## config.mk

```make
export PLATFORM = ihp-sg13g2
export DESIGN_NAME = ibm_pf
export DESIGN_NICKNAME = d
export VERILOG_FILES = /design/src/rtl/ibm_pf.sv
export SDC_FILE = /design/constraint.sdc
export NUM_CORES = 1
export LEC_CHECK = 0
export BUFFER_PORTS_ARGS = -buffer_cell sg13g2_buf_1
export CAP_MARGIN = 0
export CORE_MARGIN = 18
export CORE_UTILIZATION = 40
export CTS_BUF_LIST = sg13g2_buf_16
export CTS_CLUSTER_SIZE = 7
export DETAILED_ROUTE_END_ITERATION = 6
export SLEW_MARGIN = 20
export SYNTH_ARGS = -nofsm -noshare
export SYNTH_HDL_FRONTEND = slang
export SYNTH_SLANG_ARGS = --single-unit
```

## constraint.sdc

```tcl
create_clock -name clk -period 2.6 [get_ports clk]
set_input_delay 0.65 -clock clk [delete_from_list [all_inputs] [get_ports clk]]
set_output_delay 0.65 -clock clk [all_outputs]
set_load 0.05 [all_outputs]
```

## src/rtl/ibm_pf.sv

```systemverilog
// Input buffer manager: filters packets by type and free-buffer count, forwards
// accepted packets to data_cache and emits delayed TSN metadata with the buffer ID.
module ibm_pf #(
    parameter int          DATA_W       = 134,
    parameter int          TYPE_LSB     = 80,
    parameter logic [15:0] ACCEPT_MASK  = 16'hFFE2,
    parameter bit          ACCEPT_HIGH  = 1'b1,
    parameter int          MIN_FREE_BUF = 1,
    parameter int          MD_DELAY     = 2,
    parameter int          CNT_W        = 32
) (
    input  logic              clk,
    input  logic              rst_n,
    input  logic [DATA_W-1:0] in_ibm_data,
    input  logic              in_ibm_data_wr,
    input  logic              in_ibm_valid,
    input  logic              in_ibm_valid_wr,
    input  logic [23:0]       in_ibm_tsn_md,
    input  logic              in_ibm_tsn_md_wr,
    input  logic [7:0]        in_ibm_ID,
    input  logic [4:0]        in_ibm_ID_count,
    input  logic              in_cnt_clr,
    output logic [4:0]        out_ibm_bufm_ID,
    output logic [DATA_W-1:0] out_ibm_data,
    output logic              out_ibm_data_wr,
    output logic              out_ibm_valid,
    output logic              out_ibm_valid_wr,
    output logic [23:0]       out_ibm_md,
    output logic              out_ibm_md_wr,
    output logic [CNT_W-1:0]  out_pkt_in_cnt,
    output logic [CNT_W-1:0]  out_pkt_fwd_cnt,
    output logic [CNT_W-1:0]  out_drop_type_cnt,
    output logic [CNT_W-1:0]  out_drop_buf_cnt,
    output logic [CNT_W-1:0]  out_err_cnt
);
    typedef enum logic [1:0] {IDLE, TRANS, DISC} state_t;
    localparam logic [1:0] TAG_HEAD = 2'b01;
    localparam logic [1:0] TAG_TAIL = 2'b10;
    localparam int C_IN = 0, C_FWD = 1, C_DT = 2, C_DB = 3, C_ERR = 4;

    state_t state_q, state_d;
    logic [DATA_W-1:0] data_q, data_d;
    logic data_wr_q, data_wr_d, valid_q, valid_d, valid_wr_q, valid_wr_d;
    logic [15:0] md_reg_q, md_reg_d, pkt_md_q, pkt_md_d;
    logic [MD_DELAY-1:0] dl_wr_q, dl_wr_d;
    logic [MD_DELAY-1:0][15:0] dl_md_q, dl_md_d;
    logic [23:0] md_q, md_d;
    logic md_wr_q, md_wr_d;
    logic [4:0][CNT_W-1:0] cnt_q, cnt_d;
    logic [4:0] inc;
    logic push;

    logic [1:0] tag;
    logic [7:0] pkt_type;
    logic is_head, is_tail, type_ok, buf_ok;
    logic unused_in;

    assign tag      = in_ibm_data[DATA_W-1 -: 2];
    assign pkt_type = in_ibm_data[TYPE_LSB +: 8];
    assign is_head  = in_ibm_data_wr && (tag == TAG_HEAD);
    assign is_tail  = in_ibm_data_wr && (tag == TAG_TAIL);
    assign type_ok  = (pkt_type < 8'd16) ? ACCEPT_MASK[pkt_type[3:0]] : ACCEPT_HIGH;
    assign buf_ok   = ({27'd0, in_ibm_ID_count} >= 32'(MIN_FREE_BUF));
    assign md_reg_d = in_ibm_tsn_md_wr ? in_ibm_tsn_md[23:8] : md_reg_q;
    assign unused_in = ^{in_ibm_valid_wr, in_ibm_tsn_md[7:0]};

    always_ff @(posedge clk or negedge rst_n) begin
        if (!rst_n) state_q <= IDLE;
        else        state_q <= state_d;
    end

    always_comb begin
        state_d = state_q;
        case (state_q)
            IDLE:    if (is_head) state_d = (type_ok && buf_ok) ? TRANS : DISC;
            TRANS:   if (is_head || is_tail) state_d = IDLE;
            DISC:    if (is_tail) state_d = IDLE;
            default: state_d = IDLE;
        endcase
    end

    always_comb begin
        data_d     = '0;
        data_wr_d  = 1'b0;
        valid_d    = 1'b0;
        valid_wr_d = 1'b0;
        push       = 1'b0;
        inc        = '0;
        pkt_md_d   = pkt_md_q;
        case (state_q)
            IDLE: if (is_head) begin
                inc[C_IN] = 1'b1;
                if (type_ok && buf_ok) begin
                    data_d    = in_ibm_data;
                    data_wr_d = 1'b1;
                    pkt_md_d  = md_reg_d;
                end else if (!type_ok) begin
                    inc[C_DT] = 1'b1;
                end else begin
                    inc[C_DB] = 1'b1;
                end
            end
            TRANS: if (in_ibm_data_wr) begin
                data_d    = in_ibm_data;
                data_wr_d = 1'b1;
                if (is_tail) begin
                    valid_d    = in_ibm_valid;
                    valid_wr_d = 1'b1;
                    inc[C_FWD] = 1'b1;
                    push       = 1'b1;
                end else if (is_head) begin
                    // close the truncated packet as an invalid tail; the new head is lost
                    data_d[DATA_W-1 -: 2] = TAG_TAIL;
                    valid_wr_d = 1'b1;
                    inc[C_ERR] = 1'b1;
                end
            end
            DISC: if (is_head) inc[C_ERR] = 1'b1;
            default: ;
        endcase
    end

    always_comb begin
        dl_wr_d    = '0;
        dl_md_d    = '0;
        dl_wr_d[0] = push;
        dl_md_d[0] = pkt_md_q;
        for (int i = 1; i < MD_DELAY; i++) begin
            dl_wr_d[i] = dl_wr_q[i-1];
            dl_md_d[i] = dl_md_q[i-1];
        end
        md_wr_d = dl_wr_q[MD_DELAY-1];
        md_d    = md_wr_d ? {dl_md_q[MD_DELAY-1], in_ibm_ID} : md_q;
    end

    always_comb begin
        cnt_d = cnt_q;
        for (int i = 0; i < 5; i++) begin
            if (in_cnt_clr)                   cnt_d[i] = '0;
            else if (inc[i] && !(&cnt_q[i]))  cnt_d[i] = cnt_q[i] + 1'b1;
        end
    end

    always_ff @(posedge clk or negedge rst_n) begin
        if (!rst_n) begin
            data_q     <= '0;
            data_wr_q  <= 1'b0;
            valid_q    <= 1'b0;
            valid_wr_q <= 1'b0;
            md_reg_q   <= '0;
            pkt_md_q   <= '0;
            dl_wr_q    <= '0;
            dl_md_q    <= '0;
            md_q       <= '0;
            md_wr_q    <= 1'b0;
            cnt_q      <= '0;
        end else begin
            data_q     <= data_d;
            data_wr_q  <= data_wr_d;
            valid_q    <= valid_d;
            valid_wr_q <= valid_wr_d;
            md_reg_q   <= md_reg_d;
            pkt_md_q   <= pkt_md_d;
            dl_wr_q    <= dl_wr_d;
            dl_md_q    <= dl_md_d;
            md_q       <= md_d;
            md_wr_q    <= md_wr_d;
            cnt_q      <= cnt_d;
        end
    end

    assign out_ibm_bufm_ID   = in_ibm_ID_count;
    assign out_ibm_data      = data_q;
    assign out_ibm_data_wr   = data_wr_q;
    assign out_ibm_valid     = valid_q;
    assign out_ibm_valid_wr  = valid_wr_q;
    assign out_ibm_md        = md_q;
    assign out_ibm_md_wr     = md_wr_q;
    assign out_pkt_in_cnt    = cnt_q[C_IN];
    assign out_pkt_fwd_cnt   = cnt_q[C_FWD];
    assign out_drop_type_cnt = cnt_q[C_DT];
    assign out_drop_buf_cnt  = cnt_q[C_DB];
    assign out_err_cnt       = cnt_q[C_ERR];
endmodule

```

## Word-level counts from Yosys, hierarchy flattened

Memory sizes are Yosys's and may differ from the RTL's.
Index checks and enable logic that the tools add are counted.
Widths: inputs -> output; s select.

- Bits in registers: 390
- Latch bits: 0
- RAM bits: 0
- ROM bits: 16
- Input port bits: 178
- Output and inout bits: 327
- Word-level logic and storage cells: 107
- Memories: 1

- Add/subtract/negate cells: 5
- Multipliers: 0
- Div/mod/pow operators: 0
- Magnitude comparators: 3
- Eq/ne operators: 7
- Shift-type cells: 0
- Multiplexer cells: 47
- Bitwise operators: 0
- Reductions and logical operators: 27

Memory list:

| name | depth | bits a word | read ports | clocked after memory_dff | wr ports | RTL line | RTL |
|---|---|---|---|---|---|---|---|
| (name not given) | 16 | 1 | 1 | 0 | 0 | 62 | `assign type_ok = (pkt_type < 8'd16) ? ACCEPT_MASK[pkt_type[3:0]] : ACCEPT_HIGH;` |

Operators with widths:

| operator | count |
|---|---|
| $mux 134 | 3 |
| $mux 32 | 10 |
| $pmux 134 s2 | 1 |
| $add 32x1->32 const B | 5 |
| $reduce_and 32->1 | 5 |
| $mux 1 | 20 |
| $mux 2 | 9 |
| $mux 16 | 1 |
| $reduce_bool 2->1 | 5 |
| $logic_and 1x1->1 | 8 |
| $lt 8x5->1 const B | 1 |
| $ne 2x2->1 const B | 3 |
| $pmux 2 s3 | 1 |
| $reduce_and 3->1 | 2 |
| $ge 5x1->1 const B | 1 |
| $logic_not 1->1 | 5 |
| $lt 4x5->1 const B | 1 |
| $eq 2x1->1 const B | 2 |
| $eq 2x2->1 const B | 2 |
| $pmux 1 s2 | 2 |
| $logic_not 2->1 | 1 |
| $logic_or 1x1->1 | 1 |

## Logic depth before layout (Yosys ltp)

Gate-level depths: netlist of run 1.

- Depth in word-level cells: 10
- Gate-level depth with buffers: 11
- Gate-level depth less buffers: 6

## Worst setup path after synthesis of run 1

Ideal clock, no wire load.

- Kind: input port to flip-flop
- From: input port in_ibm_ID_count[2]
- To: register cnt_q, in the netlist out_drop_buf_cnt[29]
- Setup time: 0.138 ns
- Arrival: 1.763 ns
- Data required time: 2.462 ns
- Path slack: 0.699 ns
- Stages: 7
- Buffers on the path: 2
- Cells stage by stage: or4_1 -> buf_1 -> or4_1 -> nor4_2 -> buf_8 -> nand3_1 -> a221oi_1

- Longest elaborated chain between the ends: 7

Ends and longest elaborated chain:

| element | RTL line | RTL |
|---|---|---|
| start: declaration | 21 | `input logic [4:0] in_ibm_ID_count,` |
| $ge 5x1->1 | 63 | `assign buf_ok = ({27'd0, in_ibm_ID_count} >= 32'(MIN_FREE_BUF));` |
| $logic_and 1x1->1 | 93 | `if (type_ok && buf_ok) begin` |
| $mux 2 | 93 |  |
| $mux 2 | 91 | `IDLE: if (is_head) begin` |
| $mux 2 | 90 | `case (state_q)` |
| $logic_and 1x1->1 | 140 | `else if (inc[i] && !(&cnt_q[i])) cnt_d[i] = cnt_q[i] + 1'b1;` |
| $reduce_bool 2->1 (no line) | - |  |
| end signal: assignment | 168 | `cnt_q <= cnt_d;` |
| end: declaration | 49 | `logic [4:0][CNT_W-1:0] cnt_q, cnt_d;` |

Every way passes these cells.
A chain may end at the register's enable or synchronous reset.

## Final worst setup path of run 1

- From: input port in_ibm_data[132]
- To: register cnt_q, in the netlist out_err_cnt[21]

- Longest elaborated chain between the ends: 8
- Elaborated cells between the ends (all ways): 10
- Classes of those cells: eq/ne (2); mux (4); reduce/logical (4)

Ends and longest elaborated chain:

| element | RTL line | RTL |
|---|---|---|
| start: declaration | 14 | `input logic [DATA_W-1:0] in_ibm_data,` |
| $eq 2x1->1 | 60 | `assign is_head = in_ibm_data_wr && (tag == TAG_HEAD);` |
| $logic_and 1x1->1 | 60 |  |
| $mux 1 | 111, 118 |  |
| $mux 1 | 106 | `if (is_tail) begin` |
| $mux 1 | 103 | `TRANS: if (in_ibm_data_wr) begin` |
| $pmux 1 s2 * | 90 |  |
| $logic_and 1x1->1 * | 140 |  |
| $reduce_bool 2->1 (no line) * | - |  |

Mark *: on every way between the ends. The rest lies on a longest branch, timed or not.

==> impl_metrics.env, run 1 <==
export IMPL_cp_arrival_ps=2310
export IMPL_status="finished clean"
export IMPL_power_frac_seq=0.562
export IMPL_slowest_delay_ps=420
export IMPL_ys_types=31
export IMPL_grt_max_degree=9
export IMPL_antenna_cells=0
export IMPL_drc=0
export IMPL_synth_warnings=1
export IMPL_gp_routability_congestion=0.554
export IMPL_core_area_sq_mm=0.0770
export IMPL_fmax_ghz=0.466
export IMPL_p_per_area_mw_per_mm2=451
export IMPL_viasPerCell=6.07
export IMPL_swShare=0.204
export IMPL_synth_simple_area_share=0.223
export IMPL_cp_max_fo=6
export IMPL_clk_path_buf_depth=3
export IMPL_cts_buffers=65
export IMPL_io_pins=505
export IMPL_antenna_found_initial=0
export IMPL_ff_latch_area_sq_mm=0.0191
export IMPL_cts_tree="done"
export IMPL_hold_buffers=0
export IMPL_routed_wl_um=71000
export IMPL_hold_ws_ps=188
export IMPL_p_clk_frac=0.315
export IMPL_rows=73
export IMPL_detailed_place_area_sq_mm=0.0351
export IMPL_overflow=0
export IMPL_switchingPower_mw=3.51
export IMPL_insertion_delay_ps=280
export IMPL_die_area_sq_mm=0.0994
export IMPL_synthCells=1549
export IMPL_grt_pass1_vias=13600
export IMPL_wl_per_cell_um=32.7
export IMPL_worstMarginPinSlew_ps=452
export IMPL_hold_violations=0
export IMPL_num_vias=13200
export IMPL_synth_comb_area_leader="simple AND/OR/NAND/NOR gates"
export IMPL_die_h_um=315
export IMPL_path_class="input port to register"
export IMPL_yosysSeqAreaShare=0.612
export IMPL_synth_seq_cells=390
export IMPL_clock_skew_ps=8.54
export IMPL_synthMuxAreaShare=0.0814
export IMPL_critPathLaunchType="input port"
export IMPL_min_period_ps=2140
export IMPL_synth_xor_area_frac=0.00326
export IMPL_post_cts_setup_buffer_count=0
export IMPL_dpl_hpwl_um=57200
export IMPL_slew_viol_final=0
export IMPL_avgSynthCellArea_sq_um=20.1
export IMPL_start_util=0.406
export IMPL_cts_htree_levels=3
export IMPL_multi_input_area_sq_mm=0.0108
export IMPL_rsz0062_at_grt="no"
export IMPL_drtIter0Drc=753
export IMPL_drtPass1Iterations=5
export IMPL_nets=2353
export IMPL_total_power_mw=17.2
export IMPL_grt_usage=0.0901
export IMPL_worst_path_max_delay_cell="nor4_1"
export IMPL_post_place_ws_ps=98.4
export IMPL_ant_nets=0
export IMPL_num_tap_cells=0
export IMPL_power_internal_mw=13.7
export IMPL_combPwrFrac=0.123
export IMPL_period_share=0.825
export IMPL_drive_gt1_frac=0.0497
export IMPL_cp_required_ps=2760
export IMPL_crit_chain="buf_1 -> nand3b_1 -> buf_2 -> buf_1 -> nor4_1 -> nand2b_1 -> nor4_1 -> mux2_1"
export IMPL_layout_setup_ws_ps=455
export IMPL_die_w_um=315
export IMPL_hold_class="register to register"
export IMPL_syn_nets=1727
export IMPL_fillers=4249
export IMPL_clockRootBuffer="buf_16"
export IMPL_fin_setup_tns_ps=0
export IMPL_ctsResizeCount=0
export IMPL_synth_main_ff_cell="dfrbpq_1"
export IMPL_synth_compound_area_frac=0.0368
export IMPL_final_area_sq_mm=0.0381
export IMPL_max_vdd_ir_drop_uv=9280
export IMPL_slew_limit_headroom=0.820
export IMPL_cap_viol_max_count=0
export IMPL_clock_sinks=390
export IMPL_endpoint_kind="register"
export IMPL_syn_area_sq_mm=0.0312
export IMPL_fanout_violations=0
export IMPL_area_growth_pct=22.0
export IMPL_leakagePower_nw=2660
export IMPL_setup_viol=0
export IMPL_io_buffers=495
export IMPL_grt_pass1_wl_um=104000
export IMPL_clk_pin_slew_ps=20
## cells by family (layout without fill, tap and decap cells)
logic type | after synthesis | after routing
and+or+nand+nor | 722 | 722
DFF | 390 | 390
buffers and inverters | 168 | 793
muxes | 140 | 140
AOI/OAI and AO/OA | 122 | 122
xor gates and xnor gates | 7 | 7
## worst paths after layout
kind | from | endpoint | slack [ps] | depth (start not counted)
worst max-delay path | in_ibm_data[132] | out_err_cnt[21] | 460 | 8
worst min-delay path | dl_md_d[16] | dl_md_q[16] | 190 | 0
worst max register to register | out_drop_buf_cnt[18] | out_drop_buf_cnt[15] | 780 | 7
worst min register to register | dl_md_d[16] | dl_md_q[16] | 190 | 0
max in group asynchronous | rst_n | dl_md_d[28] | 1200 | 4
min in group asynchronous | rst_n | out_ibm_md_wr | 730 | 1
## critical path, delay by kind of cell
| kind | cells | cell delay (ps) |
|---|---|---|
| simple gates | 4 | 1050 |
| mux | 1 | 200 |
| buf+inv | 3 | 420 |
## layout make-up
type                            count  area share
Sequential cell                   390       0.502
Multi-Input combinational cell    991       0.283
Timing Repair Buffer              676       0.131
Clock buffer                       65      0.0775
Inverter                           51     0.00729
Clock inverter                      1    0.000191
## through the flow
| step | instances | util |
|---|---|---|
| 2_1_floorplan | 1549 | - |
| 3_3_place_gp | 2108 | 0.456 |
| 3_5_place_dp | 2108 | 0.456 |
| 4_1_cts | 2174 | 0.495 |
| 5_1_grt | 2174 | 0.495 |
| 6_report | 2174 | 0.495 |
## Yosys cell counts (46+ instances only)
| master | n | area, sq um |
|---|---|---|
| nand4_1 | 46 | 501 |
| nor2b_1 | 73 | 662 |
| and2_1 | 141 | 1280 |
| buf_1 | 77 | 559 |
| nand2_1 | 52 | 377 |
| o21ai_1 | 51 | 463 |
| dfrbpq_1 | 390 | 19100 |
| nor2_1 | 138 | 1000 |
| a21oi_1 | 63 | 572 |
| nor3_1 | 61 | 553 |
| inv_1 | 51 | 278 |
| mux2_1 | 140 | 2540 |
## registers in the layout, indices dropped and copies added (netlist names)
signal	flops
out_ibm_data	134
out_drop_buf_cnt	32
out_drop_type_cnt	32
out_err_cnt	32
out_pkt_fwd_cnt	32
out_pkt_in_cnt	32
out_ibm_md	24
dl_md_d	16
dl_md_q	16
md_reg_q	16
pkt_md_q	16
dl_wr_q	2
state_q	2
out_ibm_data_wr	1
out_ibm_md_wr	1
out_ibm_valid	1
out_ibm_valid_wr	1
## power groups by stage
stage | Clock (mW) | Combinational [mW] | Sequential, mW
5_1_grt | 5.70 | 2.24 | 9.71
2_1_floorplan | 0 | 0.619 | 10.5
6_report | 5.42 | 2.11 | 9.65
4_1_cts | 5.46 | 2.13 | 9.65
3_5_place_dp | 0 | 2.12 | 9.71
3_3_place_gp | 0 | 2.10 | 9.69
## layer usage
| metal | vias up | wire (um) | GRT usage | part of all wire |
|---|---|---|---|---|
| Metal1 | 6891 | - | - | - |
| Metal2 | 6106 | 36400 | 0.218 | 0.51 |
| Metal5 | - | 0 | 0 | 0 |
| Metal4 | 0 | 994 | 0.000258 | 0.014 |
| Metal3 | 198 | 33600 | 0.149 | 0.47 |
## placed cells by master, fill, tap and decap left out
| cell | instances |
|---|---|
| buf_1 | 660 |
| dfrbpq_1 | 390 |
| nand4_1 | 46 |
| o21ai_1 | 51 |
| nand3_1 | 41 |
| or3_1 | 43 |
| or2_1 | 15 |
| a21oi_1 | 63 |
| a221oi_1 | 7 |
| inv_1 | 51 |
| nor3_2 | 13 |
| nor2b_1 | 73 |
| nor2_2 | 1 |
| nor4_2 | 9 |
| buf_8 | 2 |
| and2_1 | 141 |
| nor3_1 | 61 |
| xnor2_1 | 7 |
| nor4_1 | 32 |
| and3_1 | 7 |
| or4_1 | 17 |
| and4_1 | 20 |
| nand3b_1 | 6 |
| inv_2 | 1 |
| buf_4 | 1 |
| buf_2 | 13 |
| nor2_1 | 138 |
| buf_16 | 65 |
| mux2_1 | 140 |
| nand2_2 | 3 |
| a21o_1 | 1 |
| nand2_1 | 52 |
| nand2b_1 | 4 |
No activity file was read; power rests on OpenSTA's default activity.
==> run 2, diff against run 1 <==
Clock period 2.6 ns to 2 ns, I/O delays scaled along.
==> impl_metrics.env, run 2 (synthesis gave the netlist of run 1 again) <==
export IMPL_status="finished clean"
export IMPL_viasPerCell=5.99
export IMPL_cp_required_ps=2160
export IMPL_grt_max_degree=9
export IMPL_ctsResizeCount=0
export IMPL_final_cell_mix="buf_1 (665), dfrbpq_1 (390), and2_1 (141), mux2_1 (140), nor2_1 (138)"
export IMPL_io_pins=505
export IMPL_wl_metal4_um=648
export IMPL_area_growth_pct=23.5
export IMPL_num_vias=13300
export IMPL_worstMarginPinSlew_ps=396
export IMPL_cp_max_fo=8
export IMPL_fanout_violations=0
export IMPL_antenna_cells=0
export IMPL_dpl_hpwl_um=57600
export IMPL_die_w_um=315
export IMPL_fin_setup_tns_ps=0
export IMPL_cp_arrival_ps=1920
export IMPL_ant_nets=0
export IMPL_core_area_sq_mm=0.0770
export IMPL_layout_commonest_cell="buf_1"
export IMPL_place_inst=2148
export IMPL_die_area_sq_mm=0.0994
export IMPL_min_period_ps=1760
export IMPL_cts_buffers=65
export IMPL_gp_routability_congestion=0.548
export IMPL_top_layer="Metal4"
export IMPL_grt_pass1_wl_um=105000
export IMPL_drive_gt1_frac=0.0646
export IMPL_hold_violations=0
export IMPL_clk_pin_slew_ps=30
export IMPL_grt_usage=0.0910
export IMPL_cap_viol_max_count=0
export IMPL_hold_class="register to register"
export IMPL_insertion_delay_ps=280
export IMPL_routed_wl_um=71300
export IMPL_slew_viol_final=0
export IMPL_rows=73
export IMPL_clock_skew_ps=9.98
export IMPL_max_vdd_ir_drop_uv=12500
export IMPL_setup_viol=0
export IMPL_antenna_found_initial=0
export IMPL_cts_tree="done"
export IMPL_path_class="register to register"
export IMPL_critPathLaunchType="register"
export IMPL_stdcell_count=2214
export IMPL_grt_pass1_vias=13800
export IMPL_die_h_um=315
export IMPL_fmax_ghz=0.569
export IMPL_endpoint_kind="register"
export IMPL_start_util=0.406
export IMPL_drc=0
export IMPL_metal2Wirelength_um=36600
export IMPL_nets=2393
export IMPL_wl_metal3_um=34000
export IMPL_wl_per_cell_um=32.2
export IMPL_overflow=0
export IMPL_p_per_area_mw_per_mm2=581
export IMPL_hold_buffers=0
export IMPL_leakagePower_nw=2650
export IMPL_slew_limit_headroom=0.842
export IMPL_cts_htree_levels=3
export IMPL_rsz0062_at_grt="no"
export IMPL_post_cts_setup_buffer_count=0
export IMPL_period_share=0.878
export IMPL_largest_reg_flops=134
export IMPL_drtPass1Iterations=4
export IMPL_clockRootBuffer="buf_16"
export IMPL_num_tap_cells=0
export IMPL_drtIter0Drc=638
export IMPL_clk_path_buf_depth=3
export IMPL_clock_sinks=390
export IMPL_io_buffers=495
export IMPL_post_route_util=0.501
run 2: cell types whose count changed in the layout (fill, tap and decap cells not counted), sizes merged:
cell,delta
buf,+40
run 2: cell type report:
type                            instances  area (sq um)
Clock buffer                           65          2950
Clock inverter                          1          7.26
Fill cell                            4210         38400
Inverter                               51           278
Multi-Input combinational cell        991         10800
Sequential cell                       390         19100
Timing Repair Buffer                  716          5460
run 2: metal layers:
| layer | vias to the layer above | GRT usage |
|---|---|---|
| Metal1 | 6975 | - |
| Metal2 | 6155 | 0.219 |
| Metal3 | 139 | 0.151 |
| Metal4 | 0 | 0.0000860 |
| Metal5 | - | 0 |
run 2: final timing paths:
| check | from | end | slack [ps] | depth (start not counted) |
|---|---|---|---|---|
| setup / recovery | out_drop_buf_cnt[16] | out_drop_buf_cnt[6] | 240 | 6 |
| hold / removal | dl_md_d[16] | dl_md_q[16] | 190 | 0 |
| setup reg to reg | out_drop_buf_cnt[16] | out_drop_buf_cnt[6] | 240 | 6 |
| hold reg to reg | dl_md_d[16] | dl_md_q[16] | 190 | 0 |
| max in group asynchronous | rst_n | out_err_cnt[12] | 760 | 4 |
| min in group asynchronous | rst_n | out_ibm_md[4] | 650 | 1 |
run 2: through the flow:
step           hold slack [ps]  cell area, sq um  setup WS, ps  power (mW)
3_5_place_dp               184             35600         -21.1        15.4
5_1_grt                    190             38600           127        23.0
3_3_place_gp               184             35600         -14.4        15.4
6_report                   189             38600           243        22.4
4_1_cts                    189             38600           262        22.5
2_1_floorplan              184             31200           249        14.5
run 2: worst max-delay path: stages, from the launching register on:
cell      delay (ps)
dfrbpq_1         230
and4_1           210
nand4_1          370
nor3_2           360
buf_1            240
nor4_1            80
mux2_1           140
run 2: report_power, final:
group          switching (mW)  total (mW)  internal (mW)
Sequential              0.277        12.5           12.3
Combinational            1.97        2.79          0.823
Clock                    2.36        7.08           4.72
Total                    4.60        22.4           17.8
==> run 3, diff against run 2 <==
Settings changed: BUFFER_PORTS_ARGS -buffer_cell sg13g2_buf_1 to not set, DONT_BUFFER_PORTS set to 1.
Clock period 2 ns to 2.1 ns, I/O delays scaled along.
==> impl_metrics.env, run 3 (synthesis gave the netlist of run 1 again) <==
export IMPL_max_vdd_ir_drop_uv=10300
export IMPL_drtIter0Drc=659
export IMPL_cts_tree="done"
export IMPL_final_cell_mix="dfrbpq_1 (390), buf_1 (189), and2_1 (141), mux2_1 (140), nor2_1 (138)"
export IMPL_post_cts_setup_buffer_count=0
export IMPL_antenna_found_initial=0
export IMPL_slew_limit_headroom=0.792
export IMPL_grt_pass1_vias=11400
export IMPL_num_tap_cells=0
export IMPL_start_util=0.406
export IMPL_grt_max_degree=391
export IMPL_drive_gt1_frac=0.0590
export IMPL_clock_sinks=390
export IMPL_critPathLaunchType="register"
export IMPL_layout_commonest_cell="dfrbpq_1"
export IMPL_ctsResizeCount=0
export IMPL_die_w_um=315
export IMPL_p_per_area_mw_per_mm2=600
export IMPL_layout_setup_ws_ps=361
export IMPL_cp_arrival_ps=1900
export IMPL_fanout_violations=0
export IMPL_slew_viol_final=0
export IMPL_period_share=0.828
export IMPL_die_h_um=315
export IMPL_routed_wl_um=66900
export IMPL_cap_viol_max_count=0
export IMPL_drc=0
export IMPL_hold_buffers=0
export IMPL_io_pins=505
export IMPL_viasPerCell=6.76
export IMPL_cp_required_ps=2260
export IMPL_rows=73
export IMPL_clockRootBuffer="buf_16"
export IMPL_hold_violations=0
export IMPL_clk_pin_slew_ps=20
export IMPL_post_place_ws_ps=104
export IMPL_rsz0062_at_grt="no"
export IMPL_grt_usage=0.0838
export IMPL_rrSetupSlack_ps=360
export IMPL_leakagePower_nw=2880
export IMPL_final_area_sq_mm=0.0346
export IMPL_gp_routability_congestion=0.554
export IMPL_detailed_place_area_sq_mm=0.0316
export IMPL_hold_class="register to register"
export IMPL_io_buffers=0
export IMPL_path_class="register to register"
export IMPL_fin_setup_tns_ps=0
export IMPL_ant_nets=0
export IMPL_cp_max_fo=5
export IMPL_nets=1874
export IMPL_num_vias=11500
export IMPL_antenna_cells=0
export IMPL_clock_skew_ps=11.9
export IMPL_insertion_delay_ps=290
export IMPL_wl_per_cell_um=39.5
export IMPL_endpoint_kind="register"
export IMPL_fmax_ghz=0.575
export IMPL_area_growth_pct=10.8
export IMPL_min_period_ps=1740
export IMPL_cts_htree_levels=3
export IMPL_setup_viol=0
export IMPL_drtPass1Iterations=4
export IMPL_grt_pass1_wl_um=95100
export IMPL_worstMarginPinSlew_ps=522
export IMPL_die_area_sq_mm=0.0994
export IMPL_largest_reg_flops=134
export IMPL_cts_buffers=65
export IMPL_dpl_hpwl_um=50300
export IMPL_fillers=4255
export IMPL_status="finished clean"
export IMPL_overflow=0
export IMPL_core_area_sq_mm=0.0770
export IMPL_clk_path_buf_depth=3
run 3: cell types whose count changed in the layout (fill, tap and decap cells not counted), sizes merged:
| cell | change |
|---|---|
| buf | -519 |
run 3: final cells by class:
cell class / instances / area, sq um / area share
clock buffer: 65 / 2950 / 0.0853
clock inverter: 1 / 7.26 / 0.000210
inverter: 51 / 278 / 0.00803
multi-input combinational: 991 / 10800 / 0.311
sequential: 390 / 19100 / 0.553
timing repair buffer: 197 / 1480 / 0.0427
run 3: per-stage QoR:
stage                     utilization  power [mW]  std cells  hold slack (ps)
after global routing            0.449        21.3       1695              185
final                           0.449        20.7       1695              189
after CTS                       0.449        20.9       1695              177
after detailed placement        0.411        14.1       1629              184
after global placement          0.411        14.1       1629              184
after floorplan                     -        13.8       1549              184
run 3: worst max-delay path, stage by stage (launching register included):
cell	delay (ps)
dfrbpq_1	350
nand4_1	310
or4_1	370
nor4_2	220
nand4_1	190
mux2_1	180
run 3: path summary, 6_finish.rpt:
check | end | from | depth (start not counted)
max | out_pkt_in_cnt[30] | out_pkt_in_cnt[13] | 5
max reg2reg | out_pkt_in_cnt[30] | out_pkt_in_cnt[13] | 5
min reg2reg | dl_md_q[18] | dl_md_d[18] | 0
min | dl_md_q[18] | dl_md_d[18] | 0
min in group asynchronous | out_ibm_md[11] | rst_n | 0
max in group asynchronous | out_drop_type_cnt[8] | rst_n | 0
run 3: metal layers:
| metal | up-vias | share of wire | wire length [um] | global-route usage |
|---|---|---|---|---|
| Metal1 | 5914 | - | - | - |
| Metal2 | 5381 | 0.52 | 34600 | 0.204 |
| Metal3 | 159 | 0.47 | 31600 | 0.137 |
| Metal4 | 0 | 0.012 | 809 | 0.000645 |
| Metal5 | - | 0 | 0 | 0 |
run 3: power breakdown:
group          switching, mW  total (mW)  internal (mW)
registers               1.49        13.2           11.7
logic                  0.366       0.840          0.474
clock network           2.23        6.73           4.49
total                   4.09        20.7           16.6
